**src/rtl/ascon_word_packer.sv**
```systemverilog
// ascon_word_packer
// Packs pairs of bus words into Ascon blocks and buffers them in a small FIFO.
// The first word of a block lands in the MSBs (big-endian block order). A word
// flagged as last while no half block is held is padded with zeros in the LSBs.
//
// Ports:
//   clk            system clock, rising edge
//   rst            synchronous active-high reset
//   clear_i        synchronous flush of the half block and all FIFO entries
//   word_i         bus word (WORD_WIDTH)
//   word_last_i    word_i is the final word of the message
//   word_valid_i   word_i / word_last_i valid
//   word_ready_o   packer accepts a word this cycle (level_o < DEPTH)
//   block_o        FIFO head block (BLOCK_WIDTH)
//   block_valid_o  block_o valid (level_o != 0)
//   block_ready_i  consumer takes block_o
//   level_o        occupied FIFO entries
//
// Build option:
//   ASCON_PACKER_BYTESWAP_EN  byte-reverse each accepted word before storage
//                             (little-endian bus to Ascon big-endian order).
module ascon_word_packer #(
  parameter int WORD_WIDTH  = 32,
  parameter int BLOCK_WIDTH = 64,
  parameter int DEPTH       = 2
) (
  input  logic                       clk,
  input  logic                       rst,
  input  logic                       clear_i,
  input  logic [WORD_WIDTH-1:0]      word_i,
  input  logic                       word_last_i,
  input  logic                       word_valid_i,
  output logic                       word_ready_o,
  output logic [BLOCK_WIDTH-1:0]     block_o,
  output logic                       block_valid_o,
  input  logic                       block_ready_i,
  output logic [$clog2(DEPTH):0]     level_o
);

  localparam int PTR_W = $clog2(DEPTH);
  localparam int LVL_W = PTR_W + 1;
  localparam logic [LVL_W-1:0] FULL_LVL = LVL_W'(DEPTH);

  typedef enum logic [0:0] {
    ST_EMPTY = 1'b0,
    ST_HALF  = 1'b1
  } state_e;

  state_e                  state_q, state_d;
  logic [WORD_WIDTH-1:0]   held_q, held_d;
  logic [PTR_W-1:0]        wr_ptr_q, wr_ptr_d;
  logic [PTR_W-1:0]        rd_ptr_q, rd_ptr_d;
  logic [LVL_W-1:0]        level_q, level_d;
  logic [BLOCK_WIDTH-1:0]  mem_q [DEPTH];

  logic                    accept_s;
  logic                    push_s;
  logic                    pop_s;
  logic [BLOCK_WIDTH-1:0]  push_block_s;
  logic [WORD_WIDTH-1:0]   word_store_s;

`ifdef ASCON_PACKER_BYTESWAP_EN
  // Reverse byte order of one bus word.
  function automatic logic [WORD_WIDTH-1:0] byte_swap(input logic [WORD_WIDTH-1:0] w);
    logic [WORD_WIDTH-1:0] r;
    r = '0;
    for (int b = 0; b < WORD_WIDTH / 8; b++) begin
      r[8*b +: 8] = w[WORD_WIDTH-8-8*b +: 8];
    end
    return r;
  endfunction

  assign word_store_s = byte_swap(word_i);
`else
  assign word_store_s = word_i;
`endif

  // Ready and valid come straight from the level register, so there is no
  // combinational path from block_ready_i to word_ready_o.
  assign word_ready_o  = (level_q != FULL_LVL);
  assign block_valid_o = (level_q != {LVL_W{1'b0}});
  assign block_o       = mem_q[rd_ptr_q];
  assign level_o       = level_q;

  // Handshake decode, block assembly and next-state computation.
  always_comb begin
    state_d      = state_q;
    held_d       = held_q;
    wr_ptr_d     = wr_ptr_q;
    rd_ptr_d     = rd_ptr_q;
    level_d      = level_q;
    push_s       = 1'b0;
    push_block_s = {BLOCK_WIDTH{1'b0}};
    accept_s     = word_valid_i & word_ready_o;
    pop_s        = block_valid_o & block_ready_i;

    if (clear_i) begin
      // Flush wins over any handshake in the same cycle.
      accept_s = 1'b0;
      pop_s    = 1'b0;
      state_d  = ST_EMPTY;
      wr_ptr_d = {PTR_W{1'b0}};
      rd_ptr_d = {PTR_W{1'b0}};
      level_d  = {LVL_W{1'b0}};
    end else begin
      if (accept_s) begin
        case (state_q)
          ST_EMPTY: begin
            if (word_last_i) begin
              push_s       = 1'b1;
              push_block_s = {word_store_s, {WORD_WIDTH{1'b0}}};
              state_d      = ST_EMPTY;
            end else begin
              held_d  = word_store_s;
              state_d = ST_HALF;
            end
          end
          ST_HALF: begin
            push_s       = 1'b1;
            push_block_s = {held_q, word_store_s};
            state_d      = ST_EMPTY;
          end
          default: begin
            state_d = ST_EMPTY;
          end
        endcase
      end else begin
        state_d = state_q;
      end

      if (push_s) begin
        wr_ptr_d = wr_ptr_q + PTR_W'(1);
      end else begin
        wr_ptr_d = wr_ptr_q;
      end

      if (pop_s) begin
        rd_ptr_d = rd_ptr_q + PTR_W'(1);
      end else begin
        rd_ptr_d = rd_ptr_q;
      end

      case ({push_s, pop_s})
        2'b10:   level_d = level_q + LVL_W'(1);
        2'b01:   level_d = level_q - LVL_W'(1);
        default: level_d = level_q;
      endcase
    end
  end

  // Assembler FSM, held word, pointers and occupancy.
  always_ff @(posedge clk) begin
    if (rst) begin
      state_q  <= ST_EMPTY;
      held_q   <= {WORD_WIDTH{1'b0}};
      wr_ptr_q <= {PTR_W{1'b0}};
      rd_ptr_q <= {PTR_W{1'b0}};
      level_q  <= {LVL_W{1'b0}};
    end else begin
      state_q  <= state_d;
      held_q   <= held_d;
      wr_ptr_q <= wr_ptr_d;
      rd_ptr_q <= rd_ptr_d;
      level_q  <= level_d;
    end
  end

  // FIFO storage; zeroed on reset so block_o is never X.
  always_ff @(posedge clk) begin
    if (rst) begin
      for (int i = 0; i < DEPTH; i++) begin
        mem_q[i] <= {BLOCK_WIDTH{1'b0}};
      end
    end else if (push_s) begin
      mem_q[wr_ptr_q] <= push_block_s;
    end
  end

endmodule

```
**config.mk**
```make
export PLATFORM = asap7
export DESIGN_NAME = ascon_word_packer
export DESIGN_NICKNAME = d
export VERILOG_FILES = /design/src/rtl/ascon_word_packer.sv
export SDC_FILE = /design/constraint.sdc
export NUM_CORES = 1
export LEC_CHECK = 0
export BUFFER_PORTS_ARGS = -buffer_cell BUFx2_ASAP7_75t_R
export CORE_ASPECT_RATIO = 0.5
export CORE_MARGIN = 1
export CORE_UTILIZATION = 42
export CORNER = WC
export DETAILED_ROUTE_END_ITERATION = 10
export PLACE_DENSITY = 0.73
export SKIP_CTS_REPAIR_TIMING = 1
export SYNTH_ARGS = -nofsm -noshare
export SYNTH_HDL_FRONTEND = slang
export SYNTH_SLANG_ARGS = --single-unit
```
**constraint.sdc**
```tcl
# times in ps, capacitances in fF
create_clock -name clk -period 505 [get_ports clk]
set_clock_uncertainty 5 [all_clocks]
set_input_delay 151.5 -clock clk [delete_from_list [all_inputs] [get_ports clk]]
set_output_delay 151.5 -clock clk [all_outputs]
set_load 10 [all_outputs]
```
==> results.txt, run 1 <==
Post-route worst setup slack: -76.4 ps
Average footprint of a synthesized cell: 0.132 µm²
Mapped Cells: 903
Count of clock tree sinks: 166
Via count of the first global-routing pass: 7,111
Ports: 106
Worst Max-Slew Pin Slew: 220 ps
Setup violation total in the final timing report: 64
Worst max-slew margin expressed relative to the limit: 31.1%
Insertion delay of the later-clocked pin in the worst-skew pair: 114 ps
Standby leakage power: 2.13 µW
Relative area change from synthesis to final layout: 12.9%
First-iteration detailed-routing DRC count: 164
R2r setup slk: 63 ps
RSZ-0062 raised after global routing: yes
Maximum fanout count along the critical path: 13
Max-capacitance violation count: 0
NumNets Final: 938
GRT overflow: 0
Slew Limit Fails: 0
Count of port buffers added during placement: 105
Post-Synthesis Cell Area: 119 µm²
Share of the clock period used by the worst path: 115%
Hold violation total from the final report: 0
Area enclosed by the die boundary: 359 µm²
Per-cell via count in the routed design: 7.93
Die X-Extent: 25.8 µm
Count of synthesis-stage warnings from yosys: 1
Pre-CTS setup slack: 24.2 ps
Violations in the final reports: negative setup slack
Commonest cells after routing, fill and taps aside: DFFHQNx1_ASAP7_75t_R, INVx1_ASAP7_75t_R, BUFx6f_ASAP7_75t_R
Total negative slack for setup checks: -4239 ps
Deepest level of the CTS H-tree: 4
Die span in y: 13.9 µm
Final weighted congestion of routability-driven global placement: 0.534
DR WL/cell: 2.47 µm
Status: finished with violations
Most common cell after layout, fill and taps aside: DFFHQNx1_ASAP7_75t_R
Final standard cell count with taps included and fillers excluded: 999
Minimum clock period after layout: 581 ps
Clock slew at the register clock pins of the worst setup and hold paths: 21 ps
Largest net degree at the start of global routing: 65
Terminus of the critical flop-to-flop path: mem_q[1][5]
Fraction of layout cells with a size suffix above 1: 35.3%
DP Area: 116 µm²
Core Footprint: 276 µm²
Detail Placement HPWL: 1600 µm
Worst Path Arrival: 425 ps
Starting density of the core: 43.2%
Clock buffer count from CTS: 17
Area of all placed cells without fillers: 135 µm²
Syn nets: 941
Reg2Reg Depth: 5
Wire length of the first global-routing pass: 3590 µm
Count of placed standard cells including taps: 949
N_diodes: 0
Post-synthesis register bit count: 166
Hold endpoint: mem_q[1][34]
Peak supply drop: 2.81 mV
Clock tree root buffer cell: BUFx8_ASAP7_75t_R
Pwr dens: 5820 nW/µm²
Count of different cell masters after synthesis: 27
Crit Path Category: reg -> out
Maximum root-to-sink buffer count: 2
Startpoint of the lowest-slack register-to-register path: level_o[0]
# DRC: 0
Kind of start point of the critical path: flip-flop
Number of iterations in the first detailed-routing pass: 4
Launch instance of the worst min-delay path: mem_q[1][34]
Endpoint required time on the critical path: 349 ps
Hold path cells: 1
Vias after detailed routing: 7,919
Max frequency: 1720 MHz
Worst setup EP type: output port
Final WL: 2470 µm
Antenna-violating nets left: 0
Sequential share of the synthesized area: 40.6%
Site Rows: 43
Total Routing Usage GR: 7.88%
CTS tree: built
HP Class: reg -> reg
==> synthesized netlist by cell type <==
cell type             instances  area share [%]
AND2x2_ASAP7_75t_R            4            0.29
AND2x4_ASAP7_75t_R            1            0.12
AND3x1_ASAP7_75t_R           34             2.5
AND4x2_ASAP7_75t_R            2            0.20
AO211x2_ASAP7_75t_R           1            0.20
AO21x1_ASAP7_75t_R            3            0.22
AO221x1_ASAP7_75t_R           1            0.12
AO32x1_ASAP7_75t_R           64             6.3
AOI21x1_ASAP7_75t_R           3            0.29
BUFx12f_ASAP7_75t_R           7             1.5
BUFx2_ASAP7_75t_R            85             5.2
BUFx3_ASAP7_75t_R            72             5.3
BUFx4f_ASAP7_75t_R            1           0.098
BUFx6f_ASAP7_75t_R           10             1.2
DFFHQNx1_ASAP7_75t_R        166              41
INVx1_ASAP7_75t_R           102             3.7
INVx4_ASAP7_75t_R             1           0.073
INVx5_ASAP7_75t_R             1           0.086
NAND2x1_ASAP7_75t_R          69             5.1
NOR2x1_ASAP7_75t_R           36             2.6
OA211x2_ASAP7_75t_R          35             3.4
OA21x2_ASAP7_75t_R           69             5.9
OAI21x1_ASAP7_75t_R          66             6.5
OAI22x1_ASAP7_75t_R          64             7.8
OR2x2_ASAP7_75t_R             1           0.073
OR4x1_ASAP7_75t_R             4            0.34
XNOR2x2_ASAP7_75t_R           1            0.13
==> report_power, final <==
group          internal [µW]  total [µW]  switching (µW)
clock network            256         400             143
logic                   24.2        65.8            40.1
registers                313         318            3.83
==> area by class of cell <==
| cell class | instances | area (µm²) |
|---|---|---|
| timing repair buffer | 153 | 18.8 |
| sequential | 166 | 48.5 |
| fill | 1288 | 141 |
| clock inverter | 10 | 1.72 |
| inverter | 104 | 4.65 |
| multi-input combinational | 458 | 51.1 |
| tap | 86 | 2.51 |
| clock buffer | 22 | 7.26 |
==> flip-flops by register name (all words and copies together), names as in the netlist, named ones only <==
signal,cells
rd_ptr_q,1
state_q,1
mem_q,128
level_o,2
held_q,32
wr_ptr_q,1
==> how the worst max path moves through the flow <==
stage	depth (start not counted)	endpoint	from
finish	5	block_o[42]	flip-flop
global route	5	block_o[42]	flip-flop
CTS	4	block_o[3]	flip-flop
detailed placement	4	block_o[3]	flip-flop
global placement	4	block_o[4]	flip-flop
floorplan	6	mem_q[1][10]	rst
==> metal layers <==
metal	share of wire, %	routed length [µm]	track usage [%]
M7	0	0	0
M6	0	0	0
M5	3.9	97	2.82
M4	10	251	2.46
M3	48	1190	15.7
M2	38	933	17.4
==> metrics by stage <==
step / hold WS, ps / power, µW / util (%)
after CTS: 71.0 / 780 / 45.5
after detailed placement: 73.0 / 388 / 42.2
after global placement: 72.8 / 387 / 42.2
after global routing: 70.1 / 797 / 48.8
final: 73.6 / 783 / 48.8
after floorplan: 69.9 / 379 / -
==> logic make-up (layout without fill, tap and decap cells) <==
group,after synthesis,after routing,synth area share (%)
xor+xnor,1,1,0.135
simple gates,151,151,11.2
compound gates,306,306,30.7
flops,166,166,40.6
buf+inv,279,289,17.3
==> worst max-delay path: stages, from the launching register on <==
cell	delay, ps
DFFHQNx3_ASAP7_75t_R	128
BUFx6f_ASAP7_75t_R	50
BUFx12f_ASAP7_75t_R	37
NAND2x1_ASAP7_75t_R	19
OA21x2_ASAP7_75t_R	38
BUFx6f_ASAP7_75t_R	34
Power figures use the tool's default switching activity.
==> run 2: changes to the inputs <==
==> constraint.sdc (replaced) <==
# times in ps, capacitances in fF
create_clock -name clk -period 755 [get_ports clk]
set_clock_uncertainty 5 [all_clocks]
set_input_delay 226.5 -clock clk [delete_from_list [all_inputs] [get_ports clk]]
set_output_delay 226.5 -clock clk [all_outputs]
set_load 10 [all_outputs]
==> results.txt, run 2 (synthesis gave the netlist of run 1 again) <==
Status: finished clean
Reg2Reg Depth: 5
Minimum clock period after layout: 716 ps
Max-capacitance violation count: 0
DR WL/cell: 2.43 µm
Deepest level of the CTS H-tree: 4
Count of port buffers added during placement: 105
Combinational share of power: 7.7%
Site Rows: 43
Hold violation total from the final report: 0
Share of the clock period used by the worst path: 94.9%
Fraction of layout cells with a size suffix above 1: 31.7%
Seq pwr share: 41.5%
Slowest stage delay, CP: 165 ps
Total negative slack for setup checks: 0 ps
Area of all placed cells without fillers: 124 µm²
Number of flip-flops in the largest register: 128
Number of iterations in the first detailed-routing pass: 4
Via count of the first global-routing pass: 6,965
Storage element area: 48.5 µm²
Worst Max-Slew Pin Slew: 241 ps
Switching Fraction: 22.5%
NumNets Final: 916
First-iteration detailed-routing DRC count: 222
Cell-internal power: 397 µW
Critical Path, Cell by Cell: BUFx2 > NAND2x1 > OA21x2 > BUFx2
Worst max-slew margin expressed relative to the limit: 24.6%
Standby leakage power: 1.69 µW
Insertion delay of the later-clocked pin in the worst-skew pair: 113 ps
Peak supply drop: 1.95 mV
Per-cell via count in the routed design: 7.88
Relative area change from synthesis to final layout: 4.05%
Cell family with the largest share of critical-path delay: flip-flops
Launch instance of the worst min-delay path: mem_q[1][49]
GRT overflow: 0
Total Routing Usage GR: 7.96%
Clock tree root buffer cell: BUFx8_ASAP7_75t_R
Wire length of the first global-routing pass: 3630 µm
Count of clock tree sinks: 166
Pwr dens: 4140 nW/µm²
R2r setup slk: 223 ps
Filler cells: 1,336
M2 Wirelength: 889 µm
Final weighted congestion of routability-driven global placement: 0.548
Hold_ws: 72.8 ps
CP most frequent cell: BUFx2_ASAP7_75t_R
N_diodes: 0
Max frequency: 1400 MHz
Commonest cells after routing, fill and taps aside: DFFHQNx1_ASAP7_75t_R, BUFx2_ASAP7_75t_R, INVx1_ASAP7_75t_R
Share of power burned in the clock network: 50.8%
Antenna-violating nets left: 0
Core Footprint: 276 µm²
Ports: 106
Maximum fanout count along the critical path: 15
Worst Path Arrival: 485 ps
Hold endpoint: mem_q[1][49]
Vias after detailed routing: 7,690
Final WL: 2370 µm
Largest net degree at the start of global routing: 65
Most common cell after layout, fill and taps aside: DFFHQNx1_ASAP7_75t_R
# DRC: 0
Terminus of the critical flop-to-flop path: mem_q[0][53]
Cell type of the slowest stage on the worst timing path: DFFHQNx3_ASAP7_75t_R
Startpoint of the lowest-slack register-to-register path: state_q
Detail Placement HPWL: 1620 µm
Clock buffer count from CTS: 17
Kind of start point of the critical path: flip-flop
Starting density of the core: 43.2%
RSZ-0062 raised after global routing: no
Die span in y: 13.9 µm
Maximum root-to-sink buffer count: 2
CTS tree: built
Slew Limit Fails: 0
Combined area of the multi-input logic cells: 50.2 µm²
Setup violation total in the final timing report: 0
Hold path cells: 1
Worst setup EP type: output port
Area enclosed by the die boundary: 359 µm²
M4 layer wire length in the routed design: 243 µm
DP Area: 116 µm²
Die X-Extent: 25.8 µm
Routed wl M3: 1130 µm
Switch Pwr: 115 µW
Combined buffer and inverter count along the critical path: 2
Endpoint required time on the critical path: 524 ps
Crit Path Category: reg -> out
HP Class: reg -> reg
Clock slew at the register clock pins of the worst setup and hold paths: 20 ps
Top reg by flops: mem_q
## run 2: cell count changes in the layout (fill, tap and decap cells not counted), sizes merged
cell     previous run  this run
INV               111       110
BUF               175       156
CKINVDC             3         0
## run 2: worst max-delay path by stage
| stage | from | cells after the start | slack [ps] | endpoint |
|---|---|---|---|---|
| after floorplan | rst | 6 | 247 | mem_q[1][10] |
| after global placement | flip-flop | 4 | 133 | block_o[37] |
| after detailed placement | word_last_i | 6 | 130 | mem_q[1][63] |
| after CTS | flip-flop | 4 | 9 | block_o[37] |
| after global routing | flip-flop | 4 | 26 | block_o[37] |
| final | flip-flop | 4 | 39 | block_o[37] |
## run 2: per-stage QoR
stage          util, %  setup WS (ps)  total power, µW  std cells
3_5_place_dp      41.9            130              259        944
5_1_grt           44.9           26.1              524        976
6_report          44.9           38.6              514        976
4_1_cts           44.9           8.89              515        975
2_1_floorplan        -            247              254        903
3_3_place_gp      41.9            133              259        944
## run 2: worst register-to-register path: cells and delay by family, from the launching register on
| family | cells | stage delay [ps] |
|---|---|---|
| AO/OA/AOI/OAI | 3 | 183 |
| flip-flops | 1 | 176 |
| buffers and inverters | 2 | 152 |
## run 2: layout make-up
| class | instances | area share [%] |
|---|---|---|
| Timing Repair Buffer | 131 | 8.07 |
| Clock buffer | 25 | 6.16 |
| Multi-Input combinational cell | 458 | 40.5 |
| Sequential cell | 166 | 39.1 |
| Inverter | 104 | 3.75 |
| Tap cell | 86 | 2.02 |
| Clock inverter | 6 | 0.400 |
## run 2: per-layer routing
metal / track usage, % / vias up / share of wire (%)
M1: - / 2972 / -
M2: 18.1 / 4175 / 38
M3: 15.3 / 437 / 48
M4: 2.55 / 106 / 10
M5: 2.90 / 0 / 4.4
M6: 0 / 0 / 0
M7: 0 / - / 0
## run 2: power by group through the flow
stage	sequential, µW	clock [µW]	combinational (µW)
global route	213	269	41.3
floorplan	219	0	35.6
CTS	213	262	39.6
global placement	219	0	39.1
detailed placement	220	0	39.5
finish	213	261	39.5
==> run 3: changes to the inputs <==
--- a/config.mk
+++ b/config.mk
@@ -5,13 +5,13 @@
 export SDC_FILE = /design/constraint.sdc
 export NUM_CORES = 1
 export LEC_CHECK = 0
-export BUFFER_PORTS_ARGS = -buffer_cell BUFx2_ASAP7_75t_R
 export CORE_ASPECT_RATIO = 0.5
 export CORE_MARGIN = 1
 export CORE_UTILIZATION = 42
 export CORNER = WC
 export DETAILED_ROUTE_END_ITERATION = 10
-export PLACE_DENSITY = 0.73
+export DONT_BUFFER_PORTS = 1
+export PLACE_DENSITY = 0.7
 export SKIP_CTS_REPAIR_TIMING = 1
 export SYNTH_ARGS = -nofsm -noshare
 export SYNTH_HDL_FRONTEND = slang
==> results.txt, run 3 (synthesis gave the netlist of run 1 again) <==
Combined buffer and inverter count along the critical path: 1
Total Routing Usage GR: 8.02%
# DRC: 0
GRT overflow: 0
Slowest stage delay, CP: 190 ps
Clock slew at the register clock pins of the worst setup and hold paths: 20 ps
Site Rows: 43
Fraction of layout cells with a size suffix above 1: 22.3%
Endpoint required time on the critical path: 524 ps
Status: finished clean
Maximum fanout count along the critical path: 36
Cell family with the largest share of critical-path delay: flip-flops
Kind of start point of the critical path: flip-flop
Number of flip-flops in the largest register: 128
Per-cell via count in the routed design: 8.35
Most common cell after layout, fill and taps aside: DFFHQNx1_ASAP7_75t_R
Total negative slack for setup checks: 0 ps
Seq pwr share: 43.6%
Die X-Extent: 25.8 µm
Switch Pwr: 120 µW
Worst Path Arrival: 486 ps
Final WL: 2350 µm
M4 layer wire length in the routed design: 217 µm
Top reg by flops: mem_q
Standby leakage power: 1.48 µW
Worst max-slew margin expressed relative to the limit: 27.7%
Share of power burned in the clock network: 49.8%
Via count of the first global-routing pass: 6,552
Final core utilization: 42.0%
Final weighted congestion of routability-driven global placement: 0.533
Post-route worst setup slack: 37.4 ps
Number of iterations in the first detailed-routing pass: 3
Critical Path, Cell by Cell: BUFx3 > NAND2x1 > OA21x2
Relative area change from synthesis to final layout: -2.85%
Count of clock tree sinks: 166
Filler cells: 1,276
Clock tree root buffer cell: BUFx8_ASAP7_75t_R
DR WL/cell: 2.70 µm
NumNets Final: 808
Die span in y: 13.9 µm
Peak supply drop: 2.08 mV
Pre-CTS setup slack: 159 ps
Cell type of the slowest stage on the worst timing path: DFFHQNx3_ASAP7_75t_R
Cell-internal power: 367 µW
Minimum clock period after layout: 718 ps
M2 Wirelength: 930 µm
Hold violation total from the final report: 0
Detail Placement HPWL: 1610 µm
CTS tree: built
Area enclosed by the die boundary: 359 µm²
Deepest level of the CTS H-tree: 4
HP Class: reg -> reg
Core Footprint: 276 µm²
Switching Fraction: 24.5%
Ports: 106
Largest net degree at the start of global routing: 65
Insertion delay of the later-clocked pin in the worst-skew pair: 116 ps
Crit Path Category: reg -> out
Commonest cells after routing, fill and taps aside: DFFHQNx1_ASAP7_75t_R, INVx1_ASAP7_75t_R, NAND2x1_ASAP7_75t_R, OA21x2_ASAP7_75t_R, OAI21x1_ASAP7_75t_R
Pwr dens: 4220 nW/µm²
First-iteration detailed-routing DRC count: 222
Share of the clock period used by the worst path: 95.0%
RSZ-0062 raised after global routing: no
Maximum root-to-sink buffer count: 2
Routed wl M3: 1080 µm
Highest metal used: M5
Launch instance of the worst min-delay path: mem_q[1][32]
Vias after detailed routing: 7,254
Slew Limit Fails: 0
Combinational share of power: 6.6%
Count of port buffers added during placement: 0
Wire length of the first global-routing pass: 3590 µm
Max-capacitance violation count: 0
Antenna-violating nets left: 0
Worst Max-Slew Pin Slew: 231 ps
Starting density of the core: 43.2%
N_diodes: 0
Setup violation total in the final timing report: 0
Startpoint of the lowest-slack register-to-register path: state_q
Worst setup EP type: output port
Clock buffer count from CTS: 17
Max frequency: 1390 MHz
run 3: final timing paths:
path / end / slack, ps / cells past startpoint
hold reg to reg: mem_q[1][32] / 73 / 1
setup / recovery: block_o[40] / 37 / 3
hold / removal: mem_q[1][32] / 73 / 1
setup reg to reg: mem_q[0][24] / 209 / 5
run 3: metal layers:
| layer | global-route usage (%) | vias up |
|---|---|---|
| M1 | - | 2757 |
| M2 | 18.4 | 4011 |
| M3 | 15.0 | 375 |
| M4 | 3.30 | 111 |
| M5 | 2.71 | 0 |
| M6 | 0 | 0 |
| M7 | 0 | - |
run 3: cell type report:
| type | count | area [µm²] | share of cell area, % |
|---|---|---|---|
| multi-input cells | 458 | 50.2 | 43.4 |
| clock inverters | 13 | 1.76 | 1.52 |
| flip-flops and latches | 166 | 48.5 | 41.9 |
| repair buffers | 23 | 1.97 | 1.70 |
| inverters | 104 | 4.65 | 4.02 |
| clock buffers | 19 | 6.18 | 5.34 |
| well taps | 86 | 2.51 | 2.17 |
run 3: power groups by stage:
stage	clock, µW	sequential [µW]	combinational (µW)
4_1_cts	245	213	32.3
3_5_place_dp	0	220	32.3
6_report	243	213	32.2
2_1_floorplan	0	219	35.6
3_3_place_gp	0	219	32.0
5_1_grt	254	213	33.6
run 3: through the flow:
step | power, µW | instances | area (µm²) | hold slack [ps]
after floorplan | 254 | 903 | 119 | 69.9
after global placement | 251 | 837 | 108 | 72.6
after detailed placement | 252 | 837 | 108 | 72.4
after CTS | 491 | 869 | 116 | 73.2
after global routing | 500 | 869 | 116 | 74.5
final | 489 | 869 | 116 | 72.7
run 3: worst reg2reg max path: cells and delay by family (launching register included):
kind / cells / stage delay [ps]
buffers and inverters: 2 / 151
DFF: 1 / 167
AOI/OAI and AO/OA: 3 / 198
